==> config.mk <==
export PLATFORM = ihp-sg13g2
export DESIGN_NAME = tone_decoder
export DESIGN_NICKNAME = d
export VERILOG_FILES = /design/src/rtl/tone_decoder.sv
export SDC_FILE = /design/constraint.sdc
export NUM_CORES = 1
export LEC_CHECK = 0
export BUFFER_PORTS_ARGS = -buffer_cell sg13g2_buf_2
export CAP_MARGIN = 0
export CORE_AREA = 22 22 132 135
export CTS_CLUSTER_DIAMETER = 200
export DETAILED_ROUTE_END_ITERATION = 8
export DIE_AREA = 0 0 154 157
export PLACE_DENSITY = 0.92
export SLEW_MARGIN = 10
export SYNTH_ARGS = -nofsm -noshare
export SYNTH_HDL_FRONTEND = slang
export SYNTH_SLANG_ARGS = --single-unit
==> constraint.sdc <==
create_clock -name clk -period 3.7 [get_ports clk]
set_input_delay 1.11 -clock clk [delete_from_list [all_inputs] [get_ports clk]]
set_output_delay 1.11 -clock clk [all_outputs]
set_load 0.02 [all_outputs]
==> src/rtl/tone_decoder.sv <==
// tone_decoder: measures the speaker square-wave period and locks onto one of three note periods
module tone_decoder #(
    parameter int PERIOD0    = 190840,
    parameter int PERIOD1    = 151515,
    parameter int PERIOD2    = 127551,
    parameter int TOL_SHIFT  = 5,
    parameter int LOCK_COUNT = 4,
    parameter int TIMEOUT    = 400000,
    parameter int CNT_W      = 20
) (
    input  logic             clk,
    input  logic             rst_n,
    input  logic             speaker,
    output logic             note_valid,
    output logic [1:0]       note_id,
    output logic [2:0]       btn_n,
    output logic [CNT_W-1:0] period_out,
    output logic             period_strobe
);
    localparam int MW = $clog2(LOCK_COUNT + 1);
    localparam logic [CNT_W:0]   P0 = (CNT_W+1)'(PERIOD0);
    localparam logic [CNT_W:0]   P1 = (CNT_W+1)'(PERIOD1);
    localparam logic [CNT_W:0]   P2 = (CNT_W+1)'(PERIOD2);
    localparam logic [CNT_W-1:0] TO = CNT_W'(TIMEOUT);
    localparam logic [MW-1:0]    LC = MW'(LOCK_COUNT);

    typedef enum logic [1:0] {IDLE, MEASURE, LOCKED} state_t;

    state_t           state;
    logic             s1, s2, s3, rise, v_nxt;
    logic [CNT_W-1:0] cnt;
    logic [1:0]       cand, cls;
    logic [MW-1:0]    mcount, m_nxt;

    function automatic logic in_band(input logic [CNT_W:0] c, input logic [CNT_W:0] p);
        logic [CNT_W:0] d;
        d = c >= p ? c - p : p - c;
        return d <= (p >> TOL_SHIFT);
    endfunction

    // candidate always follows the latest class, so only mcount needs the match decision
    always_comb begin
        rise  = s2 & ~s3;
        cls   = in_band({1'b0, cnt}, P0) ? 2'd0 :
                in_band({1'b0, cnt}, P1) ? 2'd1 :
                in_band({1'b0, cnt}, P2) ? 2'd2 : 2'd3;
        m_nxt = (cls == cand && cls != 2'd3) ? (mcount == LC ? LC : mcount + MW'(1)) :
                (cls == 2'd3 ? '0 : MW'(1));
        v_nxt = m_nxt == LC;
    end

    always_ff @(posedge clk) begin
        if (!rst_n) begin
            {s1, s2, s3}  <= 3'b000;
            cnt           <= '0;
            state         <= IDLE;
            cand          <= 2'd3;
            mcount        <= '0;
            note_valid    <= 1'b0;
            note_id       <= 2'd3;
            btn_n         <= 3'b111;
            period_out    <= '0;
            period_strobe <= 1'b0;
        end else begin
            s1            <= speaker;
            s2            <= s1;
            s3            <= s2;
            period_strobe <= 1'b0;
            cnt           <= rise ? CNT_W'(1) : (&cnt ? cnt : cnt + CNT_W'(1));
            if (rise) begin
                if (state == IDLE) begin
                    state <= MEASURE;
                end else begin
                    period_out    <= cnt;
                    period_strobe <= 1'b1;
                    cand          <= cls;
                    mcount        <= m_nxt;
                    note_valid    <= v_nxt;
                    note_id       <= v_nxt ? cls : 2'd3;
                    btn_n         <= v_nxt ? ~(3'b001 << cls) : 3'b111;
                    state         <= v_nxt ? LOCKED : MEASURE;
                end
            end else if (state != IDLE && cnt == TO) begin
                state      <= IDLE;
                cand       <= 2'd3;
                mcount     <= '0;
                note_valid <= 1'b0;
                note_id    <= 2'd3;
                btn_n      <= 3'b111;
            end
        end
    end
endmodule
==> impl_results.md, run 1 <==
- Status: finished with violations
- Failing checks: max-fanout violations
- Diode count: 0
- Metal4 wire length: 1300 um
- Initial antenna violation count: 0
- Yosys top cell area share: 38.9%
- Initial core utilization: 59.6%
- Peak supply drop: 0.00186 V
- Highest layer used for signal routing: Metal5
- Hold_ws: 293 ps
- Hold Crit Start: btn_n[0]
- Routed vias/inst: 6.57
- Post-synth top area cell: dfrbpq_1
- Crit Path Class: flip-flop to flip-flop
- DR WL Metal3: 6220 um
- Core area: 0.0120 mm^2
- CTS HTree Levels: 4
- Simple-gate area share of the yosys netlist: 29.9%
- Boundary Pins: 30
- Metal2 Routed Length: 7720 um
- Detailed Place HPWL: 11,400 um
- Setup crit end kind: flip-flop
- Critical path cell sequence: nor3_2, o21ai_1, o21ai_1, mux2_1, o21ai_1, nand4_1, and2_2, a221oi_1, nor2_2, a221oi_1
- CTS tree: built
- Critical Path Source: cnt[19]
- Final setup fails: 0
- CTS root buf: buf_4
- Synth cell types: 37
- Post-Route Setup TNS: 0 ps
- Hold Path Stages: 2
- Die W: 154 um
- Final Core Density: 67.0%
- Largest family of logic cells by synthesized area: simple AND/OR/NAND/NOR gates
- Share of layout cells above drive strength 1: 9.09%
- Clk_skew: 5.64 ps
- Postcts setup bufs: 0
- Routed len/inst: 24.7 um
- Vias: 4,046
- Crit-path max FO: 8
- Power per cell area: 172 mW/mm^2
- Tcrit/Tclk final: 61.9%
- Gr ovfl total: 0
- WL final: 15,200 um
- HP Class: flip-flop to flip-flop
- Most frequent CP cell: o21ai_1
- Max Clk Rate: 0.437 GHz
- DIE AREA: 0.0242 mm^2
- CP Launch Type: flip-flop
- Compound-Gate Fraction of Synth Area: 18.4%
- Endpoint, Worst Hold: btn_n[0]
- Post-Syn Area: 0.00718 mm^2
- Layout area overhead: 12.5%
- TritonRoute pass-1 iters: 5
- Num rows: 29
- Mapped Avg Cell Area: 14.1 um^2
- XOR/XNOR Fraction of Synth Area: 2.63%
- Ys flop type: dfrbpq_1
- CTS Buf Count: 17
- Placed Cells: 592
- Tap cells: 0
- Slowest cell on the critical path: o21ai_1
- Final-report max-slew violation count: 0
- FF-to-FF Start: cnt[19]
- RSZ-0062 raised after global routing: no
- Worst R2R Path Depth: 10
- Global-route usage over all layers: 8.84%
- Vias in the first global route: 3,880
- Synth Register Bits: 57
- Worst Tran Pin Value: 368 ps
- Die height: 157 um
- Ys Warns: 1
- R2r setup slk: 1410 ps
- Initial DRC Count: 386
- Clock Sinks: 57
- Max-fanout violation count: 1
- Top-count cell post-synth: dfrbpq_1
- Placement Cell Area: 0.00765 mm^2
- Tmin final: 2290 ps
- Port Buffers: 29
- Mux cell area share after synthesis: 1.54%
- Clock transition at path regs: 30 ps
- Critical R2R Capture: state[0]
- Lkg Pwr: 294 nW
- Worst Path Arrival: 2490 ps
- Rel. slew slack: 85.3%
- Syn Inst Count: 510
- Final Cell Area: 0.00808 mm^2
- Synth top area cells: dfrbpq_1 (39%), o21ai_1 (6.6%), a21oi_1 (5.8%)
- Sequential element share of the synthesized area: 38.9%
- CP max stage delay: 320 ps
- Worst skew pair latency: 330 ps
- Finished Layout Cells: 616
- Post-CTS sizing: 0
- Max clock buf depth: 2
- List of most frequent post-synthesis cells: dfrbpq_1 (57), nor2_1 (55), o21ai_1 (52)
- Pin count of the biggest net entering global routing: 17
- Critical Path RT: 3900 ps
- Final ANT Viol Nets: 0
- Final hold viol count: 0
- Number of max-cap violations: 0
- Nets@finish: 614
- DRC violations left: 0
- Post-CTS Hold Fix Bufs: 0
- First-pass GRT wire length: 24,300 um
- Final RePlAce weighted congestion: 0.576
placed cells by master (no fill, tap or decap), types with 2 or more instances in the layout:
cell type / instances
nand4_1: 14
a22oi_1: 13
nor3_1: 17
inv_1: 27
dfrbpq_1: 57
a221oi_1: 11
and3_1: 6
nand3_1: 23
or3_1: 7
o21ai_1: 52
or2_1: 10
mux2_1: 5
nor2b_1: 8
buf_2: 29
xnor2_1: 11
nor2_1: 55
nand2b_1: 8
tiehi: 57
and4_1: 5
xor2_1: 2
and2_2: 2
a21o_1: 9
buf_8: 16
nand3b_1: 4
nor3_2: 4
nand2_1: 45
nor4_1: 5
a21oi_1: 46
or4_1: 3
buf_1: 42
and2_1: 18
flip-flops by register name, indices dropped and copies added (netlist names):
signal and cells:
cnt 20, period_strobe 1, btn_n 3, note_valid 1, s1 1, s2 1, note_id 2, cand 2
period_out 20, state 2, mcount 3, s3 1
where the power goes:
part	switching (W)	internal, W
combinational	0.0000270	0.00000835
clock	0.000193	0.000331
sequential	0.00000302	0.000828
total	0.000223	0.00117
cell families after synthesis:
| logic type | after synthesis |
|---|---|
| other | 1 |
| AOI/OAI and AO/OA | 132 |
| and+or+nand+nor | 236 |
| buffers and inverters | 65 |
| xor gates and xnor gates | 13 |
| DFF | 57 |
| muxes | 6 |
metrics by stage:
stage	power, W	setup slack, ps
finish	0.00139	1410
global route	0.00143	1240
CTS	0.00140	1470
detailed placement	0.000871	1480
global placement	0.000869	1570
floorplan	0.000862	1790
critical path, delay by kind of cell (launching register included):
kind               cells  cell delay (ps)
DFF                    1              280
AOI/OAI and AO/OA      5              960
muxes                  1              250
and+or+nand+nor        4              660
how the worst max path moves through the flow:
stage,endpoint,slack (ps)
3_3_place_gp,state[0],1570
3_5_place_dp,state[0],1480
2_1_floorplan,state[0],1790
4_1_cts,state[0],1470
5_1_grt,note_id[1],1240
6_report,state[0],1410
layout make-up:
type                    instances  area, um^2
fillers                       583        3970
flip-flops and latches         57        2790
repair buffers                 71         568
clock inverters                 7        38.1
multi-input cells             387        3760
clock buffers                  17         392
tie cells                      57         414
inverters                      20         109
metal layers:
layer	vias to the layer above	GRT usage, %
Metal3	238	12.5
Metal4	2	0.566
Metal5	-	0
Metal1	1982	-
Metal2	1824	23.9
Note: power is estimated with default switching activity, not from simulation.
==> run 2, diff against run 1 <==
Clock period 3.7 ns to 2.4 ns, I/O delays scaled along.
==> run 2 against run 1 <==
Effect of this change:
- the flow still finishes with violations (max-fanout violations)
- largest power group unchanged
- critical path type unchanged
- fmax increased by 1.4%
- critical path depth increased by 2
- wire length decreased by 1.6%
- combinational power increased by 51%
- cell count increased by 2.1%
==> impl_results.md, run 2 (synthesized netlist as in run 1, its figures left out) <==
- TritonRoute pass-1 iters: 4 (-1)
- CTS root buf: buf_4
- Vias: 4,173 (+3.1%)
- Layout area overhead: 13.9%
- Post-Route Setup TNS: 0 ps (unchanged)
- Max-fanout violation count: 1 (unchanged)
- Routed vias/inst: 6.63 (+1.0%)
- Critical path cell sequence: buf_2, buf_1, nand3_1, or2_2, o21ai_1, a22oi_1, or3_1, a221oi_1, and2_2, a221oi_1, nor3_2, a22oi_1
- Initial core utilization: 59.6% (unchanged)
- Pin count of the biggest net entering global routing: 17 (unchanged)
- Vias in the first global route: 3,852 (-0.72%)
- Worst Tran Pin Value: 336 ps (-32.3 ps)
- Share of layout cells above drive strength 1: 9.54% (+0.45 points)
- Critical Path RT: 2600 ps (-1300 ps)
- Metal4 wire length: 1370 um (+5.9%)
- CTS HTree Levels: 4 (unchanged)
- DR WL Metal3: 6200 um (-0.19%)
- CP Launch Type: flip-flop
- Num rows: 29 (unchanged)
- Clock Sinks: 57 (unchanged)
- Detailed Place HPWL: 11,500 um (+0.44%)
- Fin worst setup slack: 142 ps (-1270 ps)
- DRC violations left: 0 (unchanged)
- Final Core Density: 67.9% (+0.84 points)
- Failing checks: max-fanout violations
- Hold_ws: 273 ps (-19.9 ps)
- Filler cells: 579 (-0.69%)
- Switching Share: 15.9% (-0.087 points)
- Number of max-cap violations: 0 (unchanged)
- Global-route usage over all layers: 8.69% (-0.16 points)
- Setup crit end kind: flip-flop
- Crit Path Class: flip-flop to flip-flop
- Diode count: 0 (unchanged)
- Status: finished with violations
- CTS tree: built
- CTS Buf Count: 17 (unchanged)
- Tcrit/Tclk final: 94.1% (+32 points)
- WL final: 15,000 um (-1.6%)
- Initial antenna violation count: 0 (unchanged)
- Core area: 0.0120 mm^2 (unchanged)
- Routed len/inst: 23.8 um (-3.6%)
- CP max stage delay: 220 ps (-100 ps)
- DIE AREA: 0.0242 mm^2 (unchanged)
- Tmin final: 2260 ps (-32.0 ps)
- Max Clk Rate: 0.443 GHz (+1.4%)
- Worst Path Arrival: 2460 ps (-30 ps)
- Switching component of the power: 0.000341 W (+53%)
- Final ANT Viol Nets: 0 (unchanged)
- Most frequent cells in the layout: dfrbpq_1 (57), tiehi (57), nor2_1 (55)
- Comb power frac: 2.5% (about the same)
- Tap cells: 0 (unchanged)
- Initial DRC Count: 316 (-18%)
- Metal2 Routed Length: 7410 um (-4.1%)
- Clock transition at path regs: 30 ps (about the same)
- Worst skew pair latency: 340 ps (about the same)
- Highest layer used for signal routing: Metal5
- Die height: 157 um (unchanged)
- Nets@finish: 627 (+2.1%)
- Setup WS pre-CTS: 108 ps (-1370 ps)
- Power per cell area: 262 mW/mm^2 (+52%)
- Lkg Pwr: 287 nW (-2.1%)
- Finished Layout Cells: 629 (+2.1%)
- Post-CTS Hold Fix Bufs: 0 (unchanged)
- Internal: 0.00180 W (+54%)
- HP Class: flip-flop to flip-flop
- Final-report max-slew violation count: 0 (unchanged)
- Placed Cells: 598 (+1.0%)
- Slowest cell on the critical path: dfrbpq_1
- Max clock buf depth: 2 (unchanged)
- Die W: 154 um (unchanged)
- Boundary Pins: 30 (unchanged)
- First-pass GRT wire length: 23,800 um (-1.9%)
- Final RePlAce weighted congestion: 0.540 (-6.1%)
- Clk_skew: 7.21 ps (+1.57 ps)
- Largest regs: cnt x20, period_out x20
- Final hold viol count: 0 (unchanged)
- Peak supply drop: 0.00354 V (+91%)
- Crit-path max FO: 6 (-2)
- Gr ovfl total: 0 (unchanged)
- Rel. slew slack: 86.6% (+1.3 points)
- Port Buffers: 29 (unchanged)
- Final setup fails: 0 (unchanged)
- Clock network power share: 37.7% (about the same)
- Sequential power share: 59.8% (about the same)
## run 2: cell count changes in the layout (fill, tap and decap cells not counted), sizes merged
cell / previous run / this run
buf: 88 / 101
## run 2: cell type report
type / instances / area [um^2] / share of cell area [%]
Inverter: 20 / 109 / 1.33
Multi-Input combinational cell: 387 / 3770 / 46.1
Clock inverter: 7 / 38.1 / 0.466
Timing Repair Buffer: 84 / 668 / 8.16
Tie cell: 57 / 414 / 5.06
Sequential cell: 57 / 2790 / 34.1
Clock buffer: 17 / 392 / 4.79
## run 2: metrics by stage
step	cell area, um^2	power, W
4_1_cts	8120	0.00215
6_report	8180	0.00214
2_1_floorplan	7590	0.00133
3_3_place_gp	7690	0.00134
5_1_grt	8180	0.00220
3_5_place_dp	7690	0.00134
## run 2: path summary, 6_finish.rpt
path | from | to | slack [ps] | depth (start not counted)
worst max register to register | cnt[9] | btn_n[0] | 140 | 12
worst min-delay path | s1 | s2 | 270 | 1
worst min register to register | s1 | s2 | 270 | 1
worst max-delay path | cnt[9] | btn_n[0] | 140 | 12
## run 2: per-layer routing
layer / global-route usage, % / vias up
Metal5: 0 / -
Metal4: 0.293 / 4
Metal1: - / 2003
Metal3: 12.5 / 263
Metal2: 23.5 / 1903
## run 2: repair_timing
action	4_1_cts	5_1_grt
endpoints found under the hold margin	0	0
gates resized for setup	0	3
setup buffers	0	7
endpoints found under the setup margin	0	6
## run 2: critical path: cells and delay by family (launching register included)
family,cells,cell delay [ps]
and+or+nand+nor,5,940
AOI/OAI and AO/OA,5,700
DFF,1,220
buffers and inverters,2,250
## run 2: power groups by stage
| stage | Clock (W) | Combinational, W | Sequential (W) |
|---|---|---|---|
| floorplan | 0 | 0.0000393 | 0.00129 |
| global placement | 0 | 0.0000485 | 0.00129 |
| finish | 0.000807 | 0.0000536 | 0.00128 |
| CTS | 0.000819 | 0.0000512 | 0.00128 |
| global route | 0.000862 | 0.0000600 | 0.00128 |
| detailed placement | 0 | 0.0000507 | 0.00129 |
